**src/rtl/clock_ctrl_pkg.sv**
```systemverilog
// Shared constants for the clock_ctrl run/halt/single-step controller:
// state encodings and the default counter width and half-period.
package clock_ctrl_pkg;

    localparam int          CLK_CNT_W       = 27;
    localparam int unsigned CLK_DIV_DEFAULT = 2500000;

    localparam logic [1:0] HALT = 2'd0;
    localparam logic [1:0] RUN  = 2'd1;
    localparam logic [1:0] STEP = 2'd2;

endpackage

```
**src/rtl/clock_ctrl_div.sv**
```systemverilog
// Programmable half-period counter with a registered toggle output.
// A clear forces both the counter and the toggle low, overriding any terminal count.
module clock_ctrl_div
    import clock_ctrl_pkg::*;
#(
    parameter int CNT_W = CLK_CNT_W
) (
    input  logic             speed_clock,
    input  logic             reset,
    input  logic             enable,
    input  logic             clear,
    input  logic [CNT_W-1:0] half_period,
    output logic             terminal,
    output logic             toggle
);

    logic [CNT_W-1:0] count;

    assign terminal = enable && (count == half_period - CNT_W'(1));

    always_ff @(posedge speed_clock) begin
        if (reset || clear) begin
            count  <= '0;
            toggle <= 1'b0;
        end else if (enable) begin
            if (terminal) begin
                count  <= '0;
                toggle <= ~toggle;
            end else begin
                count <= count + CNT_W'(1);
            end
        end
    end

endmodule

```
**src/rtl/clock_ctrl.sv**
```systemverilog
// Run/halt/single-step controller around clock_ctrl_div with a load/ack divisor handshake.
// Optional tick counter enabled by defining CLK_CTRL_TICK_COUNT_EN.
module clock_ctrl
    import clock_ctrl_pkg::*;
#(
    parameter int          CNT_W       = CLK_CNT_W,
    parameter int unsigned DIV_DEFAULT = CLK_DIV_DEFAULT
) (
    input  logic             speed_clock,
    input  logic             reset,
    input  logic             run_req,
    input  logic             halt_req,
    input  logic             step_req,
    input  logic [CNT_W-1:0] div_val,
    input  logic             div_load,
    output logic             div_ack,
    output logic             div_err,
    output logic             low_clock,
    output logic             tick,
    output logic [1:0]       state,
    output logic [15:0]      tick_count
);

    logic [CNT_W-1:0] active_div;
    logic [CNT_W-1:0] pend_div;
    logic             pend_valid;
    logic             halt_pend;
    logic             counting;
    logic             terminal;
    logic             halt_low;
    logic             fall_now;
    logic             rise_now;
    logic             apply_div;
    logic             load_ok;

    assign counting  = (state == RUN) || (state == STEP);
    // A halt during the low phase stops at once; the clear also suppresses a pending rise.
    assign halt_low  = counting && halt_req && !low_clock;
    assign fall_now  = terminal && low_clock;
    assign rise_now  = terminal && !low_clock && !halt_low;
    assign apply_div = pend_valid && ((state == HALT) || terminal);
    assign load_ok   = div_load && (div_val != '0);

    clock_ctrl_div #(
        .CNT_W(CNT_W)
    ) u_div (
        .speed_clock(speed_clock),
        .reset      (reset),
        .enable     (counting),
        .clear      (!counting || halt_low),
        .half_period(active_div),
        .terminal   (terminal),
        .toggle     (low_clock)
    );

    always_ff @(posedge speed_clock) begin
        if (reset) begin
            state     <= HALT;
            halt_pend <= 1'b0;
        end else begin
            case (state)
                HALT: begin
                    halt_pend <= 1'b0;
                    if (!halt_req && step_req) begin
                        state <= STEP;
                    end else if (!halt_req && run_req) begin
                        state <= RUN;
                    end
                end
                RUN, STEP: begin
                    // A step ends on its own falling edge, exactly like a deferred halt.
                    if (halt_low || (fall_now && (halt_pend || halt_req || state == STEP))) begin
                        state     <= HALT;
                        halt_pend <= 1'b0;
                    end else if (halt_req) begin
                        halt_pend <= 1'b1;
                    end
                end
                default: begin
                    state     <= HALT;
                    halt_pend <= 1'b0;
                end
            endcase
        end
    end

    always_ff @(posedge speed_clock) begin
        if (reset) begin
            tick <= 1'b0;
        end else begin
            tick <= rise_now;
        end
    end

    always_ff @(posedge speed_clock) begin
        if (reset) begin
            active_div <= CNT_W'(DIV_DEFAULT);
            pend_div   <= '0;
            pend_valid <= 1'b0;
            div_ack    <= 1'b0;
            div_err    <= 1'b0;
        end else begin
            div_ack <= apply_div;
            div_err <= div_load && (div_val == '0);
            if (apply_div) begin
                active_div <= pend_div;
            end
            // A fresh load wins over clearing the pending flag so it is not lost.
            if (load_ok) begin
                pend_div   <= div_val;
                pend_valid <= 1'b1;
            end else if (apply_div) begin
                pend_valid <= 1'b0;
            end
        end
    end

`ifdef CLK_CTRL_TICK_COUNT_EN
    always_ff @(posedge speed_clock) begin
        if (reset) begin
            tick_count <= '0;
        end else if (tick) begin
            tick_count <= tick_count + 16'd1;
        end
    end
`else
    assign tick_count = '0;
`endif

endmodule

```
**config.mk**
```make
export PLATFORM = ihp-sg13g2
export DESIGN_NAME = clock_ctrl
export DESIGN_NICKNAME = d
export VERILOG_FILES = /design/src/rtl/clock_ctrl_pkg.sv /design/src/rtl/clock_ctrl_div.sv /design/src/rtl/clock_ctrl.sv
export SDC_FILE = /design/constraint.sdc
export NUM_CORES = 1
export LEC_CHECK = 0
export ABC_AREA = 1
export ABC_CLOCK_PERIOD_IN_PS = 2600
export BUFFER_PORTS_ARGS = -buffer_cell sg13g2_buf_4
export CORE_ASPECT_RATIO = 0.7
export CORE_MARGIN = 25
export CORE_UTILIZATION = 50
export CTS_CLUSTER_SIZE = 4
export DETAILED_ROUTE_END_ITERATION = 7
export PLACE_DENSITY = 0.72
export SLEW_MARGIN = 40
export SYNTH_ARGS = -nofsm -noshare
export SYNTH_HDL_FRONTEND = slang
export SYNTH_SLANG_ARGS = --single-unit
```
**constraint.sdc**
```tcl
create_clock -name speed_clock -period 2.6 [get_ports speed_clock]
set_input_delay 0.78 -clock speed_clock [delete_from_list [all_inputs] [get_ports speed_clock]]
set_output_delay 0.78 -clock speed_clock [all_outputs]
set_load 0.01 [all_outputs]
```
==> key figures, run 1 <==
Clocking
  • CTS Hold Bufs: 0
  • Root buffer cell: buf_8
  • Num CTS Buffers: 17
  • Clock tree from TritonCTS: done
  • CTS Buffer Depth: 2
  • Clock Latency Late Sink: 0.29 ns
  • Clock sink count: 89
  • Clock slew at reported path FFs: 0.03 ns
  • H-tree depth: 4

STA
  • Fmax: 370 MHz
  • Setup TNS: -2.12 ns
  • Pins Over Slew Limit: 0
  • Crit share post-route: 104%
  • RSZ-0062 raised after global routing: true
  • Final Hold Viols: 0
  • Final hold slack: 0.289 ns
  • Skew final: 0.00285 ns
  • Final Critical Period: 2.70 ns
  • Worst-Margin Slew: 0.349 ns
  • Fin worst setup slack: -0.0991 ns
  • Rel. slew slack: 86.1%
  • Pins over their fanout limit: 1
  • Final setup violation count: 31

Detailed routing
  • WL per Instance: 20.8 µm
  • DRT iter0 DRCs: 267
  • Vias per cell: 5.29
  • Residual DRC: 0
  • DRT antenna net count: 0
  • DR pass1 iterations: 5
  • DR vias: 4433
  • Drt total wl: 17400 µm

Job
  • Number of max-cap violations: 0

Critical path
  • Most numerous cell on the critical path: nand3_1
  • FF-to-FF path depth: 22
  • R2R setup slack: -0.1 ns
  • Crit. End Element: flip-flop
  • Critical-path top delay cell: dfrbpq_2
  • Type of the worst setup path: reg2reg
  • Required time worst endpoint: 2.76 ns
  • Worst r2r src: active_div[1]$_SDFFE_PP0P_
  • CP peak stage delay: 0.18 ns
  • CP Launch Type: flip-flop
  • Critical Path Fanout Max: 4
  • R2R Path End: active_div[11]$_SDFFE_PP0P_
  • Crit path arrival time: 2.86 ns
  • CP Buf/Inv Count: 4
  • CP Cell Sequence: nor2_2, nand4_1, nor3_2, nand4_1, nor3_2, nand4_1, buf_1, nor3_2, nand3_1, buf_1, nor2_2, nand3_1, nor3_1, nand2_1, nand2_1, xnor2_1, nand3_1, nand2_2, buf_8, buf_1, nand3_1, a21oi_2
  • Critical Path Source: active_div[1]$_SDFFE_PP0P_
  • Crit path max-delay family: simple AND/OR/NAND/NOR gates

Cells and area
  • Synth-to-layout area growth: 32.8%
  • Non-filler cells in the finished layout: 838
  • Fraction of layout cells with a size suffix above 1: 21.0%
  • Fin nets: 866
  • Final core utilization: 68.4%
  • Post-route design area: 0.0120 mm²
  • ANT cells: 0

GRT
  • Initial antenna violation count: 0
  • All-Layer GR Usage: 6.96%
  • Vias in the first global route: 4543
  • GRT overflow: 0
  • Largest net degree at the start of global routing: 17
  • Global-route wire length before repair: 27700 µm

Outcome
  • Failing checks: max-fanout violations, negative setup slack
  • Status: finished, violations left

Power
  • Peak supply drop: 0.00661 V
  • PD cells: 359 mW/mm²
  • Leakage: 427 nW

Floorplan
  • Die X-Extent: 211 µm
  • Io pins: 55
  • Row count: 29
  • Core ar.: 0.0175 mm²
  • Initial Util: 51.5%
  • Die area: 0.0342 mm²
  • Chip height: 162 µm
  • Tap Cells: 0

Min path
  • Hold endpoint: pend_div[16]$_SDFFE_PP0P_
  • Hold path startpoint: pend_div[16]$_SDFFE_PP0P_
  • Worst Hold Depth: 2
  • HP Class: reg2reg

Yosys
  • Synth Cell Area: 0.00903 mm²
  • Synth Warn #: 1
  • Most used DFF post-synth: dfrbpq_1
  • Register bit total from synthesis: 89
  • Post-Synthesis Cells: 622
  • Register area share after synthesis: 48.3%
  • Yosys cell types: 31
  • Avg Inst Size Synth: 14.5 µm²

Placement
  • Hpwl dp: 13000 µm
  • Placed Area: 0.0105 mm²
  • Placed Instances: 789
  • GPL Wtd Cong: 0.524
  • Port Buffer Count: 38
[routing by layer]
metal / global-route usage, % / up-vias / part of all wire, % / wire length, µm
Metal5: 0 / - / 0 / 0
Metal4: 0.0779 / 0 / 3.3 / 581
Metal3: 11.5 / 109 / 46 / 7970
Metal2: 16.8 / 1942 / 51 / 8890
Metal1: - / 2382 / - / -
[report_power, final]
| group | switching (W) | internal (W) | total (W) |
|---|---|---|---|
| Sequential | 0.0000605 | 0.00197 | 0.00204 |
| Combinational | 0.000441 | 0.000472 | 0.000913 |
| Clock | 0.000428 | 0.000928 | 0.00136 |
[cell families (layout without fill, tap and decap cells)]
family	count (synthesis)	in the layout	share of synthesized area (%)
simple gates	288	288	27.7
xor+xnor	25	25	4.02
compound gates	91	91	9.79
buf+inv	127	240	10.0
other cells	2	105	0.161
flops	89	89	48.3
[Yosys cell counts, types with 2 or more instances]
cell type,count,area [µm²]
xor2_1,4,58.1
buf_4,2,29.0
nor2b_2,3,38.1
a21oi_1,51,463
xnor2_1,21,305
nand2_2,24,261
dfrbpq_1,89,4360
buf_8,5,118
nor2b_1,2,18.1
nor2_2,3,32.7
nand4_1,6,65.3
nor2_1,44,319
inv_1,85,463
o21ai_1,29,263
nand2_1,94,682
nor3_2,7,114
buf_1,32,232
nor3_1,29,263
a21oi_2,10,145
nand3_1,60,544
nand2b_1,6,54.4
nor4_1,7,76.2
[sequential cells by signal, summed over array words and instances, names as in the netlist]
| signal | flops |
|---|---|
| active_div | 27 |
| pend_div | 27 |
| u_div.count | 27 |
| state | 2 |
| div_ack | 1 |
| div_err | 1 |
| halt_pend | 1 |
| pend_valid | 1 |
| tick | 1 |
| u_div.toggle | 1 |
[cell usage in the layout (no fill, tap or decap), types with 27 or more instances in the layout]
cell type | synthesis | layout
a21oi_1 | 51 | 50
buf_1 | 32 | 68
buf_4 | 2 | 41
dfrbpq_1 | 89 | 87
inv_1 | 85 | 92
nand2_1 | 94 | 83
nand2_2 | 24 | 35
nand3_1 | 60 | 60
nor2_1 | 44 | 33
nor3_2 | 7 | 27
o21ai_1 | 29 | 29
tiehi | 1 | 89
[worst max path at each step]
| stage | to | slack, ns | cells past startpoint |
|---|---|---|---|
| 2_1_floorplan | active_div[15]$_SDFFE_PP0P_ | -0.04 | 21 |
| 3_3_place_gp | active_div[2]$_SDFFE_PP0P_ | 0.04 | 21 |
| 3_5_place_dp | active_div[2]$_SDFFE_PP0P_ | -0.08 | 22 |
| 4_1_cts | active_div[2]$_SDFFE_PP0P_ | -0.08 | 23 |
| 5_1_grt | active_div[11]$_SDFFE_PP0P_ | -0.30 | 23 |
| 6_report | active_div[11]$_SDFFE_PP0P_ | -0.1 | 22 |
[through the flow]
step                      setup slack (ns)  power, W
after detailed placement           -0.0838   0.00267
after global placement              0.0385   0.00265
after global routing                -0.300   0.00447
after CTS                          -0.0774   0.00430
after floorplan                    -0.0381   0.00254
final                              -0.0991   0.00430
[worst min-delay path, stage by stage, from the launching register on]
cell      delay, ns
dfrbpq_1       0.18
inv_1          0.03
a21oi_1        0.05
[area by class of cell]
class / count / area, µm²
Timing Repair Buffer: 130 / 1610
Sequential cell: 89 / 4360
Clock inverter: 7 / 38.1
Inverter: 86 / 470
Multi-Input combinational cell: 404 / 4000
Tie cell: 105 / 762
Fill cell: 824 / 5530
Clock buffer: 17 / 749
[timing repair]
item,CTS,global route
endpoints found under the setup margin,46,61
resized for setup,62,11
setup buffers,23,5
pin swaps,37,15
Power figures use the tool's default switching activity.
==> inputs of run 2 (changes only) <==
--- a/config.mk
+++ b/config.mk
@@ -14,6 +14,7 @@
 export CTS_CLUSTER_SIZE = 4
 export DETAILED_ROUTE_END_ITERATION = 7
 export PLACE_DENSITY = 0.72
+export SETUP_SLACK_MARGIN = 0.2
 export SLEW_MARGIN = 40
 export SYNTH_ARGS = -nofsm -noshare
 export SYNTH_HDL_FRONTEND = slang
==> run 2 against run 1 <==
Non-clock buffer count up 4. The flow still finishes with violations (max-fanout violations, negative setup slack). Largest cell class unchanged. Sequential share of layout area is 0.47 points lower. Sequential power is essentially flat. Worst setup slack gained 0.059 ns. Final cell count grew 1.4%. Critical path type unchanged. Critical path depth unchanged. Critical endpoint is now active_div[3]$_SDFFE_PP0P_.
==> key figures, run 2 (same netlist as run 1, synthesis figures left out) <==
STA
  • Fmax: 379 MHz
  • Skew final: 0.00812 ns
  • Fin worst setup slack: -0.0399 ns
  • Pins Over Slew Limit: 0
  • RSZ-0062 raised after global routing: true
  • Rel. slew slack: 80.5%
  • Final Hold Viols: 0
  • Final setup violation count: 26
  • Final Critical Period: 2.64 ns
  • Crit share post-route: 102%
  • Pins over their fanout limit: 1
  • Final hold slack: 0.286 ns
  • Worst-Margin Slew: 0.490 ns

GRT
  • Initial antenna violation count: 0
  • All-Layer GR Usage: 6.90%
  • GRT overflow: 0
  • Largest net degree at the start of global routing: 17
  • Global-route wire length before repair: 27600 µm
  • Vias in the first global route: 4536

Outcome
  • Failing checks: max-fanout violations, negative setup slack
  • Status: finished, violations left

Placement
  • GPL Wtd Cong: 0.528
  • Port Buffer Count: 38
  • Dpl ws: -0.0286 ns
  • Placed Instances: 778
  • Hpwl dp: 13000 µm

Clocking
  • CTS Hold Bufs: 0
  • Clock tree from TritonCTS: done
  • Num CTS Buffers: 17
  • Clock Latency Late Sink: 0.30 ns
  • Clock sink count: 89
  • Root buffer cell: buf_8
  • CTS Buffer Depth: 2
  • Clock slew at reported path FFs: 0.03 ns
  • H-tree depth: 4

Floorplan
  • Io pins: 55
  • Die area: 0.0342 mm²
  • Initial Util: 51.5%
  • Tap Cells: 0
  • Core ar.: 0.0175 mm²
  • Row count: 29
  • Chip height: 162 µm
  • Die X-Extent: 211 µm

Power
  • Peak supply drop: 0.00568 V
  • Leakage: 418 nW
  • Int Pwr: 0.00333 W
  • Clk network pwr share: 33.0%
  • Fraction of power spent switching nets: 21.8%
  • Gate power share: 19.2%
  • NetSw: 0.000927 W
  • PD cells: 351 mW/mm²
  • Part of the power in registers: 47.8%

Cells and area
  • Non-filler cells in the finished layout: 850
  • Largest regs: active_div (27), pend_div (27), u_div.count (27)
  • Fin nets: 870
  • ANT cells: 0
  • Synth-to-layout area growth: 34.6%
  • Fraction of layout cells with a size suffix above 1: 22.9%
  • Most common cell after layout, fill and taps aside: inv_1
  • Most frequent cells in the layout: 90 x inv_1, 89 x tiehi, 86 x dfrbpq_1

Detailed routing
  • Drt total wl: 17000 µm
  • DR pass1 iterations: 4
  • DR vias: 4362
  • Vias per cell: 5.13
  • DRT iter0 DRCs: 175
  • DRT antenna net count: 0
  • WL per Instance: 20.0 µm
  • Residual DRC: 0

Critical path
  • CP Launch Type: flip-flop
  • Crit. End Element: flip-flop
  • FF-to-FF path depth: 22
  • Critical Path Fanout Max: 8
  • Required time worst endpoint: 2.77 ns
  • Type of the worst setup path: reg2reg
  • Crit path arrival time: 2.81 ns

Job
  • Number of max-cap violations: 0

Min path
  • HP Class: reg2reg
  • Worst Hold Depth: 1
## run 2: cell types whose count changed in the layout (fill, tap and decap cells not counted), sizes merged
cell	previous run	this run
buf	147	159
## run 2: layout make-up
| class | count | area [µm²] |
|---|---|---|
| Timing Repair Buffer | 134 | 1640 |
| Inverter | 86 | 474 |
| Multi-Input combinational cell | 404 | 4060 |
| Tie cell | 105 | 762 |
| Clock inverter | 7 | 38.1 |
| Sequential cell | 89 | 4370 |
| Fill cell | 825 | 5370 |
| Clock buffer | 25 | 807 |
## run 2: power groups by stage
stage,Combinational [W],Clock [W],Sequential [W]
after global routing,0.000900,0.00149,0.00205
after CTS,0.000800,0.00142,0.00204
after floorplan,0.000549,0,0.00204
final,0.000817,0.00141,0.00204
after global placement,0.000588,0,0.00205
after detailed placement,0.000611,0,0.00205
## run 2: what timing repair did
item,in CTS,in global routing
gates cloned,0,0
setup endpoints to repair,60,61
setup buffers,37,3
pin swaps,18,5
gates resized for setup,47,11
## run 2: per-stage QoR
| step | power, W | util (%) | TNS [ns] | area, µm² |
|---|---|---|---|---|
| global placement | 0.00264 | 60.7 | 0 | 10600 |
| global route | 0.00443 | 69.4 | -14.01 | 12200 |
| floorplan | 0.00259 | - | -0.681 | 10100 |
| detailed placement | 0.00266 | 60.7 | -0.130 | 10600 |
| finish | 0.00426 | 69.4 | -0.526 | 12200 |
| CTS | 0.00426 | 69.0 | 0 | 12100 |
## run 2: path summary, 6_finish.rpt
path | start | end | slack (ns)
max reg2reg | active_div[0]$_SDFFE_PP0P_ | active_div[3]$_SDFFE_PP0P_ | -0.04
max | active_div[0]$_SDFFE_PP0P_ | active_div[3]$_SDFFE_PP0P_ | -0.04
min reg2reg | u_div.count[0]$_SDFFE_PP0P_ | u_div.count[0]$_SDFFE_PP0P_ | 0.29
min | u_div.count[0]$_SDFFE_PP0P_ | u_div.count[0]$_SDFFE_PP0P_ | 0.29
## run 2: worst max-delay path, cell delays in order, from the launching register on
cell	delay, ns
dfrbpq_2	0.18
nor2_2	0.06
nand4_1	0.15
nor3_2	0.12
nand4_1	0.17
nor3_2	0.13
nand4_1	0.20
nor3_2	0.13
nand3_1	0.14
nor2_2	0.09
nand3_1	0.09
buf_4	0.11
nand2_1	0.04
nand2_1	0.06
xor2_1	0.11
nor3_2	0.14
nand3_1	0.13
nand2_2	0.10
nand2_2	0.09
buf_2	0.11
buf_8	0.09
nand2_1	0.05
a21oi_1	0.05
## run 2: metal layers
| metal | GRT usage, % | routed length (µm) | vias up |
|---|---|---|---|
| Metal2 | 16.5 | 8760 | 1847 |
| Metal1 | - | - | 2400 |
| Metal3 | 11.5 | 7680 | 111 |
| Metal4 | 0.169 | 515 | 4 |
| Metal5 | 0 | 12 | - |
==> inputs of run 3 (changes only) <==
==> constraint.sdc (replaced) <==
create_clock -name speed_clock -period 2.6 [get_ports speed_clock]
set_input_delay 0.78 -clock speed_clock [delete_from_list [all_inputs] [get_ports speed_clock]]
set_output_delay 0.78 -clock speed_clock [all_outputs]
set_load 0.05 [all_outputs]
==> run 3 against run 2 <==
The flow still finishes with violations (max-fanout violations, negative setup slack). Cell area down 0.51%. Wire length up 0.14%. Non-clock buffer count down 5. Clock-buffer cell count down 1. Fmax down 3.5%. Worst setup slack worse by 0.097 ns. Die area unchanged. Register-to-register slack worse by 0.097 ns. Power up 3.6%. Hold slack better by 0.0013 ns. Final cell count down 0.71%. Largest cell class unchanged.
==> key figures, run 3 (same netlist as run 1, synthesis figures left out) <==
Outcome
  • Status: finished, violations left
  • Failing checks: max-fanout violations, negative setup slack

Placement
  • GPL Wtd Cong: 0.525
  • Hpwl dp: 12900 µm
  • Port Buffer Count: 38
  • Placed Area: 0.0106 mm²

Critical path
  • Crit path to: u_div.count[12]$_SDFFE_PP0P_
  • CP Launch Type: flip-flop
  • Crit. End Element: flip-flop
  • FF-to-FF path depth: 26
  • Critical Path Source: active_div[0]$_SDFFE_PP0P_
  • Type of the worst setup path: reg2reg
  • Critical Path Fanout Max: 7
  • R2R setup slack: -0.14 ns
  • Worst r2r src: active_div[0]$_SDFFE_PP0P_
  • Crit path arrival time: 2.90 ns
  • R2R Path End: u_div.count[12]$_SDFFE_PP0P_
  • Required time worst endpoint: 2.76 ns

Cells and area
  • ANT cells: 0
  • Synth-to-layout area growth: 33.9%
  • Most common cell after layout, fill and taps aside: inv_1
  • Fin nets: 865
  • Sequential Area: 0.00437 mm²
  • Multi-input gate area: 0.00404 mm²
  • Post-route design area: 0.0121 mm²
  • Final core utilization: 69.0%
  • Fill cells: 807
  • Fraction of layout cells with a size suffix above 1: 22.4%
  • Most frequent cells in the layout: 90 x inv_1, 89 x tiehi, 85 x dfrbpq_1
  • Largest regs: active_div (27), pend_div (27), u_div.count (27)

Detailed routing
  • Vias per cell: 5.18
  • DR pass1 iterations: 4
  • DRT antenna net count: 0
  • DR vias: 4372
  • WL per Instance: 20.1 µm
  • Residual DRC: 0
  • Drt total wl: 17000 µm
  • DRT iter0 DRCs: 215

Clocking
  • Clock Latency Late Sink: 0.30 ns
  • Num CTS Buffers: 17
  • Root buffer cell: buf_8
  • Clock sink count: 89
  • H-tree depth: 4
  • CTS Buffer Depth: 2
  • Clock tree from TritonCTS: done
  • Clock slew at reported path FFs: 0.03 ns

STA
  • Pins Over Slew Limit: 0
  • Worst-Margin Slew: 0.254 ns
  • RSZ-0062 raised after global routing: true
  • Fin worst setup slack: -0.137 ns
  • Final Critical Period: 2.74 ns
  • Rel. slew slack: 89.9%
  • Fmax: 365 MHz
  • Skew final: 0.00375 ns
  • Pins over their fanout limit: 1
  • Crit share post-route: 105%
  • Final Hold Viols: 0
  • Final setup violation count: 60

Floorplan
  • Core ar.: 0.0175 mm²
  • Initial Util: 51.5%
  • Io pins: 55
  • Row count: 29
  • Die area: 0.0342 mm²
  • Tap Cells: 0
  • Chip height: 162 µm
  • Die X-Extent: 211 µm

GRT
  • All-Layer GR Usage: 6.80%
  • Metal2 Usage GRT: 16.5%
  • Metal3 Usage GRT: 11.1%
  • Vias in the first global route: 4531
  • Initial antenna violation count: 0
  • GRT overflow: 0
  • Largest net degree at the start of global routing: 17
  • Most used routing layer: Metal2
  • Global-route wire length before repair: 27300 µm
  • GR Util Metal4: 0.143%

Min path
  • HP Class: reg2reg

Job
  • Number of max-cap violations: 0

Power
  • Leakage: 425 nW
  • Peak supply drop: 0.00537 V
  • PD cells: 365 mW/mm²
## run 3: cell count changes in the layout (fill, tap and decap cells not counted), sizes merged
cell and change:
buf -6
## run 3: metal layers
| layer | up-vias | wire length (µm) | part of all wire [%] |
|---|---|---|---|
| Metal3 | 102 | 7580 | 45 |
| Metal5 | - | 0 | 0 |
| Metal2 | 1879 | 8860 | 52 |
| Metal4 | 0 | 549 | 3.2 |
| Metal1 | 2391 | - | - |
## run 3: what timing repair did
item	4_1_cts	5_1_grt
resized for setup	49	12
gates cloned	0	0
hold buffers	0	0
setup buffers	23	8
setup endpoints to repair	60	61
pin swaps	12	15
## run 3: area by class of cell
cell class	instances	area share, %
flip-flops and latches	89	36.1
clock inverters	7	0.315
repair buffers	129	13.3
multi-input cells	404	33.4
inverters	86	3.92
tie cells	105	6.30
clock buffers	24	6.62
## run 3: how the worst min path moves through the flow
stage,endpoint,depth (start not counted),start
after detailed placement,pend_div[1]$_SDFFE_PP0P_,2,pend_div[1]$_SDFFE_PP0P_
after global routing,pend_div[1]$_SDFFE_PP0P_,2,pend_div[1]$_SDFFE_PP0P_
after global placement,pend_div[22]$_SDFFE_PP0P_,2,pend_div[22]$_SDFFE_PP0P_
after CTS,pend_div[1]$_SDFFE_PP0P_,2,pend_div[1]$_SDFFE_PP0P_
after floorplan,pend_div[20]$_SDFFE_PP0P_,2,pend_div[20]$_SDFFE_PP0P_
final,pend_div[1]$_SDFFE_PP0P_,2,pend_div[1]$_SDFFE_PP0P_
## run 3: critical path, cell delays in order (launching register included)
cell	delay, ns
dfrbpq_2	0.18
nor2_2	0.07
nand4_1	0.17
nor3_2	0.13
nand4_1	0.18
nor3_2	0.13
nand4_1	0.16
buf_1	0.10
nor3_2	0.08
nand3_1	0.12
nor2_2	0.09
nand3_1	0.11
buf_2	0.10
buf_1	0.07
buf_1	0.06
buf_1	0.06
nand3_1	0.05
nand2_2	0.05
nand3_1	0.06
nor3_2	0.04
nand3_1	0.07
buf_1	0.09
buf_2	0.08
nand2b_1	0.08
buf_8	0.11
buf_1	0.08
nor3_2	0.07
## run 3: stage by stage
step / hold WS (ns) / instances / setup WS [ns] / total power [W] / TNS (ns)
global placement: 0.278 / 782 / 0.0803 / 0.00274 / 0
CTS: 0.289 / 836 / 0.0331 / 0.00437 / 0
floorplan: 0.266 / 725 / -0.0381 / 0.00263 / -0.709
detailed placement: 0.281 / 782 / -0.0200 / 0.00276 / -0.0527
global route: 0.299 / 844 / -0.393 / 0.00459 / -20.43
finish: 0.287 / 844 / -0.137 / 0.00441 / -5.96
## run 3: report_power, final
part           internal, W  switching [W]  total (W)
logic             0.000488       0.000491   0.000979
clock network     0.000958       0.000433    0.00139
registers          0.00198      0.0000645    0.00204
total              0.00342       0.000989    0.00441
